## src/rtl/seq_cla_addsub_pkg.sv

```systemverilog
// Shared definitions for the multi-cycle carry-lookahead adder/subtractor.
// Latency: n/a (constants, types and pure helper functions only).
// Backpressure: n/a.
//
// Contents: op encodings, FSM state type, default geometry and the derived
// slice count, plus helpers that map an op onto effective operand/carry.
package seq_cla_addsub_pkg;

    localparam logic [1:0] OP_ADD = 2'b00;
    localparam logic [1:0] OP_ADC = 2'b01;
    localparam logic [1:0] OP_SUB = 2'b10;
    localparam logic [1:0] OP_SBB = 2'b11;

    typedef enum logic [1:0] {
        ST_IDLE = 2'd0,
        ST_BUSY = 2'd1,
        ST_DONE = 2'd2
    } state_t;

    localparam int DEF_WIDTH = 32;
    localparam int DEF_BLOCK = 8;

    // Number of BLOCK-bit slices processed per operation.
    function automatic int nchunk_of(input int width, input int block);
        return width / block;
    endfunction

    localparam int NCHUNK = nchunk_of(DEF_WIDTH, DEF_BLOCK);

    // Subtract ops feed the adder with ~b.
    function automatic logic is_sub(input logic [1:0] op);
        return (op == OP_SUB) || (op == OP_SBB);
    endfunction

    // Carry injected at the LSB: SUB adds 1 to complete two's complement,
    // SBB adds ~borrow so that a borrow-in of 1 subtracts one more.
    function automatic logic eff_cin(input logic [1:0] op, input logic cin);
        logic c;
        case (op)
            OP_ADD:  c = 1'b0;
            OP_ADC:  c = cin;
            OP_SUB:  c = 1'b1;
            default: c = ~cin;
        endcase
        return c;
    endfunction

endpackage

```

## src/rtl/seq_cla_addsub_cla_block.sv

```systemverilog
// Combinational BLOCK-bit carry-lookahead adder slice (group G/P tree).
// Latency: 0 cycles, purely combinational.
// Backpressure: n/a.
//
// Ports: x, y  - BLOCK-bit addends
//        ci    - carry into bit 0
//        z     - BLOCK-bit sum
//        co    - carry out of the top bit
//        c_msb - carry into the top bit (for signed overflow)
module seq_cla_addsub_cla_block
    import seq_cla_addsub_pkg::*;
#(
    parameter int BLOCK = 8
) (
    input  logic [BLOCK-1:0] x,
    input  logic [BLOCK-1:0] y,
    input  logic             ci,
    output logic [BLOCK-1:0] z,
    output logic             co,
    output logic             c_msb
);

    localparam int LEVELS = $clog2(BLOCK);

    logic [BLOCK-1:0] hp;      // bit half-sums
    logic [BLOCK-1:0] gg, pp;  // group generate/propagate, level by level
    logic [BLOCK-1:0] gn, pn;
    logic [BLOCK-1:0] carries; // carry into each bit

    // Each level doubles the span of every group: group [i-2d+1 .. i] is the
    // merge of [i-d+1 .. i] and [i-2d+1 .. i-d]. After LEVELS levels gg[i]
    // is the generate of bits [0 .. i]. The carry-in is folded into bit 0's
    // generate so that gg[i] is directly the carry out of bit i.
    always_comb begin
        hp = x ^ y;
        gg = x & y;
        pp = hp;
        gg[0] = gg[0] | (pp[0] & ci);
        gn = gg;
        pn = pp;
        for (int l = 0; l < LEVELS; l++) begin
            gn = gg;
            pn = pp;
            for (int i = 0; i < BLOCK; i++) begin
                if (i >= (1 << l)) begin
                    gn[i] = gg[i] | (pp[i] & gg[i - (1 << l)]);
                    pn[i] = pp[i] & pp[i - (1 << l)];
                end
            end
            gg = gn;
            pp = pn;
        end
        carries = {gg[BLOCK-2:0], ci};
    end

    assign z     = hp ^ carries;
    assign co    = gg[BLOCK-1];
    assign c_msb = carries[BLOCK-1];

endmodule

```

## src/rtl/seq_cla_addsub.sv

```systemverilog
// Multi-cycle WIDTH-bit adder/subtractor, one BLOCK-bit lookahead slice/cycle.
// Latency: accept at edge E, out_valid high after edge E+WIDTH/BLOCK.
// Backpressure: in_ready only in IDLE; result/flags held while !out_ready.
//
// Ports: clk, rst_n (async, active-low)
//        in_valid/in_ready   - operand handshake (op, a, b, cin)
//        out_valid/out_ready - result handshake
//        result, carry, overflow, zero, negative - registered outputs
module seq_cla_addsub
    import seq_cla_addsub_pkg::*;
#(
    parameter int WIDTH = 32,
    parameter int BLOCK = 8
) (
    input  logic             clk,
    input  logic             rst_n,
    input  logic             in_valid,
    output logic             in_ready,
    input  logic [1:0]       op,
    input  logic [WIDTH-1:0] a,
    input  logic [WIDTH-1:0] b,
    input  logic             cin,
    output logic             out_valid,
    input  logic             out_ready,
    output logic [WIDTH-1:0] result,
    output logic             carry,
    output logic             overflow,
    output logic             zero,
    output logic             negative
);

    // WIDTH must be a multiple of BLOCK; BLOCK a power of two >= 2.
    localparam int NCH  = nchunk_of(WIDTH, BLOCK);
    localparam int IDXW = (NCH > 1) ? $clog2(NCH) : 1;
    localparam logic [IDXW-1:0] LAST_IDX = IDXW'(NCH - 1);

    state_t state_q, state_d;

    logic [WIDTH-1:0] a_q, b_q;   // a and effective b, latched at accept
    logic [WIDTH-1:0] result_q;
    logic [WIDTH-1:0] res_nxt;
    logic             cy_q;       // inter-slice carry register
    logic [IDXW-1:0]  idx_q;
    logic             carry_q, overflow_q, zero_q, negative_q;

    logic [BLOCK-1:0] slice_x, slice_y, slice_z;
    logic             slice_co, slice_cmsb;
    logic             last;

    assign last    = (idx_q == LAST_IDX);
    assign slice_x = a_q[idx_q*BLOCK +: BLOCK];
    assign slice_y = b_q[idx_q*BLOCK +: BLOCK];

    seq_cla_addsub_cla_block #(
        .BLOCK (BLOCK)
    ) u_cla (
        .x     (slice_x),
        .y     (slice_y),
        .ci    (cy_q),
        .z     (slice_z),
        .co    (slice_co),
        .c_msb (slice_cmsb)
    );

    // Result with the current slice merged in; used both for the register
    // update and so the flags on the final slice see the complete result.
    always_comb begin
        res_nxt = result_q;
        res_nxt[idx_q*BLOCK +: BLOCK] = slice_z;
    end

    // FSM: state register
    always_ff @(posedge clk or negedge rst_n) begin
        if (!rst_n) begin
            state_q <= ST_IDLE;
        end else begin
            state_q <= state_d;
        end
    end

    // FSM: next state
    always_comb begin
        state_d = state_q;
        case (state_q)
            ST_IDLE: if (in_valid)  state_d = ST_BUSY;
            ST_BUSY: if (last)      state_d = ST_DONE;
            ST_DONE: if (out_ready) state_d = ST_IDLE;
            default:                state_d = ST_IDLE;
        endcase
    end

    // FSM: outputs
    always_comb begin
        in_ready  = 1'b0;
        out_valid = 1'b0;
        case (state_q)
            ST_IDLE: in_ready  = 1'b1;
            ST_DONE: out_valid = 1'b1;
            default: ;
        endcase
    end

    // Datapath. Nothing updates in DONE, which is what keeps the outputs
    // stable under backpressure.
    always_ff @(posedge clk or negedge rst_n) begin
        if (!rst_n) begin
            a_q        <= '0;
            b_q        <= '0;
            cy_q       <= 1'b0;
            idx_q      <= '0;
            result_q   <= '0;
            carry_q    <= 1'b0;
            overflow_q <= 1'b0;
            zero_q     <= 1'b0;
            negative_q <= 1'b0;
        end else begin
            case (state_q)
                ST_IDLE: begin
                    if (in_valid) begin
                        a_q   <= a;
                        b_q   <= is_sub(op) ? ~b : b;
                        cy_q  <= eff_cin(op, cin);
                        idx_q <= '0;
                    end
                end
                ST_BUSY: begin
                    result_q <= res_nxt;
                    cy_q     <= slice_co;
                    idx_q    <= last ? '0 : idx_q + 1'b1;
                    if (last) begin
                        carry_q    <= slice_co;
                        overflow_q <= slice_co ^ slice_cmsb;
                        zero_q     <= ~|res_nxt;
                        negative_q <= res_nxt[WIDTH-1];
                    end
                end
                default: ;
            endcase
        end
    end

    assign result   = result_q;
    assign carry    = carry_q;
    assign overflow = overflow_q;
    assign zero     = zero_q;
    assign negative = negative_q;

endmodule

```

## config.mk

```make
export PLATFORM = asap7
export DESIGN_NAME = seq_cla_addsub
export DESIGN_NICKNAME = d
export VERILOG_FILES = /design/src/rtl/seq_cla_addsub_pkg.sv /design/src/rtl/seq_cla_addsub_cla_block.sv /design/src/rtl/seq_cla_addsub.sv
export SDC_FILE = /design/constraint.sdc
export NUM_CORES = 1
export LEC_CHECK = 0
export ABC_AREA = 0
export BUFFER_PORTS_ARGS = -buffer_cell BUFx2_ASAP7_75t_R
export CELL_PAD_IN_SITES_DETAIL_PLACEMENT = 1
export CELL_PAD_IN_SITES_GLOBAL_PLACEMENT = 1
export CORE_ASPECT_RATIO = 1.5
export CORE_MARGIN = 1.5
export CORE_UTILIZATION = 46
export CORNER = BC
export CTS_CLUSTER_SIZE = 24
export DETAILED_ROUTE_END_ITERATION = 8
export PLACE_DENSITY_LB_ADDON = 0.1
export SYNTH_ARGS = -nofsm -noshare
export SYNTH_HDL_FRONTEND = slang
export SYNTH_HIERARCHICAL = 1
export SYNTH_MINIMUM_KEEP_SIZE = 0
export SYNTH_SLANG_ARGS = --single-unit
```

## constraint.sdc

```tcl
# times in ps, capacitances in fF
create_clock -name clk -period 503 [get_ports clk]
set_input_delay 100.6 -clock clk [delete_from_list [all_inputs] [get_ports clk]]
set_output_delay 100.6 -clock clk [all_outputs]
set_load 5 [all_outputs]
```

==> key figures, run 1 <==
Clock tree
  • Post-CTS setup buffers: 0
  • CTS tree: done
  • Clock Tree Buf Depth: 2
  • Clock Tree Root: BUFx4
  • Worst skew pair latency: 52 ps
  • Worst-path clk slew: 24 ps
  • Hold buffers post-CTS: 0
  • PostCTS Resize Cnt: 0
  • H-tree Lvls: 3
  • CTS sink count: 105
  • CTS Buf Count: 9

Global route
  • Vias in the first global route: 6256
  • Total gr overflow: 0
  • Gr usage total: 0.0875
  • Global-route wire length before repair: ~3.3 mm
  • Largest net degree at the start of global routing: ~110

Setup path
  • Cell Chain, Critical Path: INVx2 > OAI21x1 > AO21x1 > FAx1 > INVx1 > FAx1 > INVx1 > MAJx2 > MAJx2 > AO21x1 > XOR2x2 > OR2x2 > OA33x2 > AO32x1 > OR5x1 > OAI22x1
  • Crit path from: idx_q[0]
  • Worst path required time: 540 ps
  • Max stage delay on crit path: 83 ps
  • Crit end category: flop
  • Worst Setup Start Kind: flop
  • Setup CP Type: flop to flop
  • Crit path buf inv count: 3
  • Crit Path Max Fanout: 18
  • Number of cell instances on the worst register-to-register path: 16
  • Crit path max-delay family: compound AO/OA/AOI/OAI gates
  • Critical Path AT: 489 ps
  • RR Startpoint: idx_q[0]
  • CP Depth: 16
  • Worst path slowest cell: DFFASRHQNx1

STA
  • # setup viols final: 0
  • Slew HR: 0.464
  • Fmax achieved: ~2.2 GHz
  • Fin crit period: 452 ps
  • Max Slew Vio Count: 0
  • Unrepaired setup endpoints after global routing: false
  • Max Clock Skew: 4.98 ps
  • Tcrit/Tclk final: 0.898
  • Final Hold Viols: 0
  • Slew at the pin closest to its max-slew limit: 171 ps
  • Setup TNS: 0 ps

Placed design
  • GP Congestion: 0.538
  • Dpl hpwl: 1.64 mm
  • Port bufs: ~110

Logic synthesis
  • Register bit total from synthesis: 105
  • Synth unique cells: 34
  • Post-Syn Area: 90.2 um^2
  • Post-Syn Instances: between 600 and 700
  • Register area share after synthesis: 0.441
  • YS warnings: 33
  • Synthesized area per cell: 0.141 um^2

Routing
  • First DRT Iteration DRCs: 163
  • Final ANT Viol Nets: 0
  • Drt total wl: 2.08 mm
  • TritonRoute pass-1 iters: 4
  • Post-DR wirelength/cell: between 2 and 2.5 um
  • Vias per std cell: 6.55
  • Via count: 6311
  • DRC: 0

Die
  • Core Area: 194 um^2
  • Starting Density: 0.466
  • Die area: 291 um^2
  • # IOs: approximately 110
  • Die X: 14.4 um
  • Die span in y: 20.2 um
  • Row cnt: 63

Finish
  • # fillers: 1406
  • Register Area: 39.8 um^2
  • Layout Nets: 907
  • ANT cells: 0
  • Share of post-route cells with drive strength above 1: 0.368
  • Multi-input gate area: 43.9 um^2
  • Synth-to-Final Area Change: 17.0%

Min path
  • Hold-critical path depth: 1
  • Hold Startpoint: zero
  • Hold WC Path Type: flop to flop

Run
  • Max-cap violations: 0

Outcome
  • Status: finished, final reports clean
## worst reg2reg max path: cells and delay by family, from the launching register on
| family | cells | stage delay, ps |
|---|---|---|
| AOI/OAI and AO/OA | 6 | 111 |
| xor gates and xnor gates | 1 | 28 |
| adders and majority gates | 4 | 85 |
| buffers and inverters | 3 | 80 |
| DFF | 1 | 83 |
| and+or+nand+nor | 2 | 53 |
## Yosys cell counts (all sizes together)
cell	count	area, um^2
AND2	29	2.54
AND3	7	0.612
AO21	95	8.31
AO22	1	0.131
AO32	3	0.350
AO33	1	0.146
BUF	39	3.34
DFFASRHQN	105	39.8
FA	2	0.408
INV	72	3.19
MAJ	7	0.919
NAND2	56	4.96
NAND3	3	0.481
NOR2	41	3.59
OA21	58	5.92
OA211	17	1.98
OA33	2	0.292
OAI21	9	1.05
OAI22	2	0.292
OR2	15	1.34
OR3	11	0.962
OR4	16	1.63
OR5	3	0.350
TIEHI	1	0.0437
XNOR2	20	3.21
XOR2	27	4.37
## cell usage in the layout (no fill, tap or decap), types with 20 or more instances in the layout
cell,count
XOR2x2,24
XNOR2x2,20
INVx1,70
NAND2x1,55
TIEHIx1,105
BUFx2,109
DFFASRHQNx1,105
AND2x2,29
AO21x1,95
OA21x2,58
NOR2x1,41
## registers in the layout, indices dropped and copies added (netlist names)
signal / cells
zero: 1
idx_q: 2
negative: 1
result: 32
carry: 1
overflow: 1
cy_q: 1
b_q: 32
a_q: 32
state_q: 2
## layout make-up
type                       count  area share
multi-input combinational    425       0.416
sequential                   105       0.377
timing repair buffer         116      0.0829
tie                          105      0.0435
tap                          126      0.0348
inverter                      72      0.0303
clock buffer                  10     0.00939
clock inverter                 5     0.00649
## worst paths after layout
check	endpoint	slack (ps)
worst max-delay path	zero	51
max in group asynchronous	a_q[14]	383
min in group asynchronous	result[19]	67
worst max register to register	zero	51
worst min register to register	zero	41
worst min-delay path	zero	41
## cell families (layout without fill, tap and decap cells)
| kind of cell | Yosys count | after routing | share of synthesized area |
|---|---|---|---|
| compound gates | 188 | 188 | 0.205 |
| simple gates | 181 | 181 | 0.182 |
| buf+inv | 111 | 203 | 0.0724 |
| flops | 105 | 105 | 0.441 |
| xor+xnor | 47 | 47 | 0.0840 |
| fa+ha+maj | 9 | 9 | 0.0147 |
| other cells | 1 | 105 | 0.000485 |
## layer usage
metal  GRT usage  routed length, um  share of wire  up-vias
M4        0.0232                129          0.062       92
M7             0                  0              0        -
M2         0.169                694           0.33     3532
M6             0                  0              0        0
M1             -                  -              -     2380
M5        0.0324                112          0.054        0
M3         0.199               1140           0.55      307
## stage by stage
stage / utilization / cells / setup WS [ps] / hold WS, ps / cell area, um^2
6_report: 0.545 / 964 / 51.5 / 41.4 / 106
3_5_place_dp: 0.536 / 949 / 53.5 / 41.2 / 104
5_1_grt: 0.545 / 964 / 35.3 / 42.1 / 106
4_1_cts: 0.545 / 964 / 51.0 / 41.4 / 106
3_3_place_gp: 0.536 / 949 / 62.9 / 39.1 / 104
2_1_floorplan: - / 746 / 69.8 / 37.3 / 94.8
Power of run 1 is not shown: default switching activity piles up to over one toggle a cycle in this logic, so the estimate is an artifact.
==> inputs of run 2 (changes only) <==
--- a/config.mk
+++ b/config.mk
@@ -11,13 +11,12 @@
 export CELL_PAD_IN_SITES_GLOBAL_PLACEMENT = 1
 export CORE_ASPECT_RATIO = 1.5
 export CORE_MARGIN = 1.5
-export CORE_UTILIZATION = 46
+export CORE_UTILIZATION = 47
 export CORNER = BC
+export CTS_CLUSTER_DIAMETER = 10
 export CTS_CLUSTER_SIZE = 24
 export DETAILED_ROUTE_END_ITERATION = 8
 export PLACE_DENSITY_LB_ADDON = 0.1
 export SYNTH_ARGS = -nofsm -noshare
 export SYNTH_HDL_FRONTEND = slang
-export SYNTH_HIERARCHICAL = 1
-export SYNTH_MINIMUM_KEEP_SIZE = 0
 export SYNTH_SLANG_ARGS = --single-unit
==> key figures, run 2 <==
Global route
  • Vias in the first global route: 6824 (+9.1%)
  • Gr usage total: 0.0940 (+0.00657)
  • M2 usage: 0.169 (+0.000304)
  • Grt M4 use: 0.0246 (+0.00140)
  • Largest net degree at the start of global routing: 49 (-54%)
  • Global-route wire length before repair: 3.62 mm (+10%)
  • M3 usage: 0.222 (+0.0225)
  • GRT busiest layer: M3
  • Total gr overflow: 0 (unchanged)

Logic synthesis
  • Synthesized area per cell: 0.145 um^2 (+3.0%)
  • Synth cell count leaders: 105 x DFFASRHQNx1, 75 x AO21x1, 64 x INVx1
  • Register bit total from synthesis: 105 (unchanged)
  • Post-synth top flop: DFFASRHQNx1
  • Post-synthesis compound-gate area fraction: 0.261 (+0.0560)
  • Cell taking the most area after synthesis: DFFASRHQNx1
  • Xor/xnor share of the synthesized area: 0.0672 (-0.0168)
  • Largest family of logic cells by synthesized area: compound AO/OA/AOI/OAI gates
  • Async set or reset register ratio after synthesis: 1.00 (unchanged)
  • Count leader, synth: DFFASRHQNx1
  • Synth unique cells: 42 (+24%)
  • Adder-Cell Fraction of Synth Area: 0.0109 (-0.00385)
  • YS warnings: 1 (-97%)
  • Synth top area cells: DFFASRHQNx1 41%, AO21x1 6.7%, NAND2x1 5.5%, OA21x2 5.3%, AO211x2 4.5%
  • Post-Syn Area: 98.0 um^2 (+8.7%)
  • Post-synthesis simple-gate area fraction: 0.185 (+0.00271)
  • Post-Syn Instances: 677 (+5.5%)
  • Top-area cell type share of the netlist area: 0.406 (-0.0352)
  • Register area share after synthesis: 0.406 (-0.0352)

Placed design
  • Port bufs: 108 (unchanged)
  • GP Congestion: 0.550 (+2.3%)
  • Placed cell area: 111 um^2 (+7.3%)
  • Dpl hpwl: 1.86 mm (+13%)
  • Cell Count Post-Placement: 989 (+4.2%)

STA
  • Max Clock Skew: 3.99 ps (-0.989 ps)
  • Final Hold Viols: 0 (unchanged)
  • Slew HR: 0.589 (+0.125)
  • Slew at the pin closest to its max-slew limit: 131 ps (-40.0 ps)
  • Setup TNS: 0 ps (unchanged)
  • # setup viols final: 0 (unchanged)
  • Fin crit period: 445 ps (-6.79 ps)
  • Tcrit/Tclk final: 0.884 (-0.0135)
  • Unrepaired setup endpoints after global routing: false
  • Max Slew Vio Count: 0 (unchanged)
  • Fmax achieved: 2.25 GHz (+1.5%)

Routing
  • Drt total wl: 2.32 mm (+11%)
  • DRC: 0 (unchanged)
  • First DRT Iteration DRCs: 109 (-33%)
  • Post-DR wirelength/cell: 2.31 um (+7.2%)
  • Via count: 6747 (+6.9%)
  • Vias per std cell: 6.73 (+2.9%)
  • TritonRoute pass-1 iters: 4 (unchanged)
  • Final ANT Viol Nets: 0 (unchanged)

Clock tree
  • Clock Tree Buf Depth: 2 (unchanged)
  • H-tree Lvls: 3 (unchanged)
  • Post-CTS setup buffers: 0 (unchanged)
  • PostCTS Resize Cnt: 0 (unchanged)
  • Worst-path clk slew: 21 ps (-4 ps)
  • CTS tree: done
  • Clock Tree Root: BUFx4
  • Hold buffers post-CTS: 0 (unchanged)
  • CTS sink count: 105 (unchanged)
  • CTS Buf Count: 9 (unchanged)
  • Worst skew pair latency: 50 ps (about the same)

Setup path
  • Worst path slowest cell: DFFASRHQNx1
  • Critical Path AT: 484 ps (-5 ps)
  • Setup CP Type: flop to flop
  • Worst path required time: 542 ps (+2 ps)
  • Crit path from: idx_q[1]
  • Crit Path Max Fanout: 37 (+19)
  • Crit end category: flop
  • RR Startpoint: idx_q[1]
  • Number of cell instances on the worst register-to-register path: 14 (-2)
  • Crit path max-delay family: flip-flops
  • R2r setup slk: 58 ps (+7 ps)
  • Cell Chain, Critical Path: INVx8 > OAI21x1 > AO21x1 > FAx1 > INVx1 > FAx1 > BUFx3 > AND3x1 > OA21x2 > AND5x1 > OA21x2 > AND4x1 > AND4x1 > AO22x2
  • Worst setup endpoint: zero
  • Max stage delay on crit path: 94 ps (+11 ps)
  • Worst reg2reg endpoint: zero
  • Worst Setup Start Kind: flop
  • CP Depth: 14 (-2)
  • Crit path buf inv count: 3 (unchanged)

Finish
  • Commonest non-fill, non-tap cell in the layout: BUFx2
  • Final Instance Area: 113 um^2 (+7.0%)
  • Synth-to-Final Area Change: 15.2%
  • Most frequent cells in the layout: 110 x BUFx2, 105 x DFFASRHQNx1, 105 x TIEHIx1
  • # fillers: 1459 (+3.8%)
  • ANT cells: 0 (unchanged)
  • Post-Layout Cell Count: 1002 (+3.9%)
  • Layout Nets: 943 (+4.0%)
  • Share of post-route cells with drive strength above 1: 0.375 (+0.00746)

Die
  • Die span in y: 20.7 um (+2.7%)
  • Row cnt: 65 (+3.2%)
  • Die area: 306 um^2 (+5.2%)
  • Core Area: 207 um^2 (+6.6%)
  • # IOs: 109 (unchanged)
  • Starting Density: 0.475 (+0.00902)
  • Die X: 14.8 um (+2.5%)

Outcome
  • Status: finished, final reports clean

Min path
  • Hold WC Path Type: flop to flop

Run
  • Max-cap violations: 0 (unchanged)
-- run 2: cell count changes after synthesis, moves of 7 or more --
cell / previous run / this run
AND3x1: 7 / 22
AND2x2: 29 / 47
OR3x1: 11 / 4
NAND2x1: 55 / 62
OA21x2: 58 / 51
OR4x1: 16 / 3
AOI211x1: 0 / 11
AOI21x1: 0 / 17
OR2x2: 14 / 7
AO21x1: 95 / 75
AO211x2: 0 / 19
-- run 2: worst min-delay path by stage --
stage	from	to	slack, ps	cells after the start
3_5_place_dp	result[31]	result[31]	40	1
2_1_floorplan	negative	negative	38	1
6_report	result[31]	result[31]	40	1
5_1_grt	negative	negative	42	1
3_3_place_gp	result[31]	result[31]	39	1
4_1_cts	result[31]	result[31]	40	1
-- run 2: routing by layer --
metal	wire, um	share of wire	vias to the layer above
M1	-	-	2551
M2	747	0.32	3812
M3	1330	0.58	298
M4	124	0.054	86
M5	111	0.048	0
M6	0	0	0
M7	0	0	-
-- run 2: worst reg2reg max path, stage delays in order (launching register included) --
cell,delay (ps)
DFFASRHQNx1,94
INVx8,36
OAI21x1,28
AO21x1,21
FAx1,40
INVx1,17
FAx1,35
BUFx3,22
AND3x1,19
OA21x2,16
AND5x1,28
OA21x2,17
AND4x1,23
AND4x1,22
AO22x2,16
-- run 2: cell type report --
class | instances | area [um^2] | share of cell area
tie cells | 105 | 4.59 | 0.0407
well taps | 130 | 3.79 | 0.0336
inverters | 66 | 3.00 | 0.0266
flip-flops and latches | 105 | 39.8 | 0.353
repair buffers | 118 | 8.86 | 0.0785
clock buffers | 13 | 1.47 | 0.0130
multi-input cells | 465 | 51.4 | 0.455
-- run 2: cell families (layout without fill, tap and decap cells) --
group,count (synthesis),after routing
flops,105,105
fa+ha+maj,7,7
buf+inv,106,197
compound gates,215,215
simple gates,202,202
other cells,1,105
xor+xnor,41,41
-- run 2: stage by stage --
stage	utilization	setup slack, ps	hold slack, ps
detailed placement	0.539	70.0	39.9
finish	0.547	58.3	39.9
global route	0.547	48.2	41.7
CTS	0.547	68.3	40.1
floorplan	-	12.0	38.1
global placement	0.539	79.1	39.2
Power of run 2 is left out for the same reason.
==> inputs of run 3 (changes only) <==
--- a/config.mk
+++ b/config.mk
@@ -7,16 +7,15 @@
 export LEC_CHECK = 0
 export ABC_AREA = 0
 export BUFFER_PORTS_ARGS = -buffer_cell BUFx2_ASAP7_75t_R
-export CELL_PAD_IN_SITES_DETAIL_PLACEMENT = 1
-export CELL_PAD_IN_SITES_GLOBAL_PLACEMENT = 1
 export CORE_ASPECT_RATIO = 1.5
 export CORE_MARGIN = 1.5
-export CORE_UTILIZATION = 47
+export CORE_UTILIZATION = 51
 export CORNER = BC
 export CTS_CLUSTER_DIAMETER = 10
 export CTS_CLUSTER_SIZE = 24
 export DETAILED_ROUTE_END_ITERATION = 8
-export PLACE_DENSITY_LB_ADDON = 0.1
+export MAX_ROUTING_LAYER = M5
+export PLACE_DENSITY = 0.74
 export SYNTH_ARGS = -nofsm -noshare
 export SYNTH_HDL_FRONTEND = slang
 export SYNTH_SLANG_ARGS = --single-unit
==> key figures, run 3 (synthesized netlist as in run 2, its figures left out) <==
Outcome
  • Status: finished, final reports clean

Finish
  • Synth-to-Final Area Change: 15.8%
  • Most frequent cells in the layout: 108 x BUFx2, 105 x DFFASRHQNx1, 105 x TIEHIx1
  • Layout Nets: 941 (-0.21%)
  • Post-Layout Cell Count: 997 (-0.50%)
  • Commonest non-fill, non-tap cell in the layout: BUFx2
  • ANT cells: 0 (unchanged)
  • Share of post-route cells with drive strength above 1: 0.376 (+0.000716)

Min path
  • Hold WC Path Type: flop to flop
  • Worst hold endpoint: result[31]
  • Hold-critical path depth: 1 (unchanged)
  • Hold Startpoint: result[31]

Routing
  • Post-DR wirelength/cell: 2.08 um (-9.9%)
  • Highest Signal Layer: M5
  • Vias per std cell: 6.65 (-1.2%)
  • First DRT Iteration DRCs: 190 (+74%)
  • Drt total wl: 2.08 mm (-10%)
  • M4 wire len: 124 um (unchanged)
  • Final ANT Viol Nets: 0 (unchanged)
  • DRC: 0 (unchanged)
  • M2 Routed Length: 681 um (-8.8%)
  • TritonRoute pass-1 iters: 4 (unchanged)
  • M3 WL: 1.16 mm (-13%)
  • Via count: 6632 (-1.7%)

Clock tree
  • PostCTS Resize Cnt: 0 (unchanged)
  • CTS Buf Count: 9 (unchanged)
  • CTS tree: done
  • Clock Tree Root: BUFx4
  • Post-CTS setup buffers: 0 (unchanged)
  • H-tree Lvls: 3 (unchanged)
  • Worst skew pair latency: 53 ps (+3 ps)
  • Clock Tree Buf Depth: 2 (unchanged)
  • CTS sink count: 105 (unchanged)
  • Hold buffers post-CTS: 0 (unchanged)
  • Worst-path clk slew: 26 ps (+5 ps)

Run
  • Max-cap violations: 0 (unchanged)

Die
  • Die span in y: 20.0 um (-3.4%)
  • Starting Density: 0.519 (+0.0444)
  • Die area: 286 um^2 (-6.5%)
  • Core Area: 189 um^2 (-8.6%)
  • # IOs: 109 (unchanged)
  • Die X: 14.3 um (-3.2%)
  • Row cnt: 62 (-4.6%)

Power
  • Net switching fraction of the power: 0.459
  • Sw Pwr: 1.21 mW
  • Combinational share of power: 0.673
  • Clock power share: 0.070
  • Reg power frac: 0.257
  • Pint: 1.43 mW
  • P_leak: 56.2 nW
  • PD cells: between 20000 and 25000 mW/mm^2
  • Worst IR Drop VDD: 10.9 mV
  • Overall power: 2.65 mW

Global route
  • Vias in the first global route: 6514 (-4.5%)
  • Total gr overflow: 0 (unchanged)
  • Gr usage total: 0.114 (+0.0204)
  • Largest net degree at the start of global routing: 58 (+18%)
  • Global-route wire length before repair: 3.28 mm (-9.6%)

Setup path
  • Crit end category: flop
  • Worst reg2reg endpoint: zero
  • Max stage delay on crit path: 47 ps (-47 ps)
  • Setup CP Type: flop to flop
  • Number of cell instances on the worst register-to-register path: 15 (+1)
  • Worst path slowest cell: DFFASRHQNx1
  • Worst path required time: 541 ps (about the same)
  • R2r setup slk: 83 ps (+25 ps)
  • Cell Chain, Critical Path: BUFx3 > INVx8 > OAI21x1 > AO21x1 > FAx1 > INVx1 > FAx1 > BUFx3 > AND3x1 > OA21x2 > AND5x1 > OA21x2 > AND4x1 > AND4x1 > AO22x2
  • Critical Path AT: 458 ps (-25 ps)
  • RR Startpoint: idx_q[1]
  • Worst Setup Start Kind: flop
  • Crit Path Max Fanout: 37 (unchanged)
  • Crit path from: idx_q[1]

STA
  • Tcrit/Tclk final: 0.835 (-0.0487)
  • Max Slew Vio Count: 0 (unchanged)
  • # setup viols final: 0 (unchanged)
  • Fin crit period: 420 ps (-24.5 ps)
  • Slew at the pin closest to its max-slew limit: 188 ps (+56.6 ps)
  • Unrepaired setup endpoints after global routing: false
  • Fmax achieved: 2.38 GHz (+5.8%)
  • Setup ws final: 82.8 ps (+24.5 ps)
  • Slew HR: 0.412 (-0.177)
  • Final Hold Viols: 0 (unchanged)
  • Max Clock Skew: 5.61 ps (+1.61 ps)
  • Setup TNS: 0 ps (unchanged)

Placed design
  • Cell Count Post-Placement: 981 (-0.81%)
  • Dpl hpwl: 1.67 mm (-10%)
  • Setup slack at placement: 92.2 ps (+22.2 ps)
  • GP Congestion: 0.635 (+15%)
  • Port bufs: 108 (unchanged)
run 3: metal layers:
metal	vias to the layer above	GRT usage
M1	2550	-
M2	3675	0.168
M3	331	0.203
M4	76	0.0189
M5	0	0.0324
M6	0	-
M7	-	-
run 3: final cells by class:
class	instances	area, um^2
inverter	66	3.00
timing repair buffer	116	8.69
clock inverter	6	1.34
sequential	105	39.8
tap	124	3.62
fill	1003	75.4
clock buffer	10	1.09
tie	105	4.59
multi-input combinational	465	51.4
run 3: worst max-delay path: cells and delay by family (launching register included):
| family | cells | cell delay, ps |
|---|---|---|
| buffers and inverters | 4 | 106 |
| flip-flops | 1 | 47 |
| adder cells (fa/ha/maj) | 2 | 69 |
| AND/OR/NAND/NOR | 4 | 91 |
| AO/OA/AOI/OAI | 5 | 80 |
run 3: worst max path at each step:
stage                      end  slack, ps  depth (start not counted)
after floorplan           zero         12                         18
after global placement    zero         97                         14
after detailed placement  zero         92                         15
after CTS                 zero         87                         15
after global routing      zero         69                         15
final                     zero         83                         15
run 3: stage by stage:
step           utilization  hold WS [ps]  instance area, um^2
2_1_floorplan            -          38.1                  103
3_3_place_gp         0.588          39.5                  111
3_5_place_dp         0.588          39.8                  111
4_1_cts              0.601          40.3                  114
5_1_grt              0.601          41.5                  114
6_report             0.601          40.0                  114
run 3: power by group through the flow:
stage	clock, mW	combinational, mW	sequential [mW]
finish	0.185	1.78	0.681
floorplan	0	1.58	0.664
detailed placement	0	1.77	0.692
global placement	0	1.75	0.689
global route	0.194	1.85	0.690
CTS	0.186	1.78	0.682
Power figures use the tool's default switching activity.
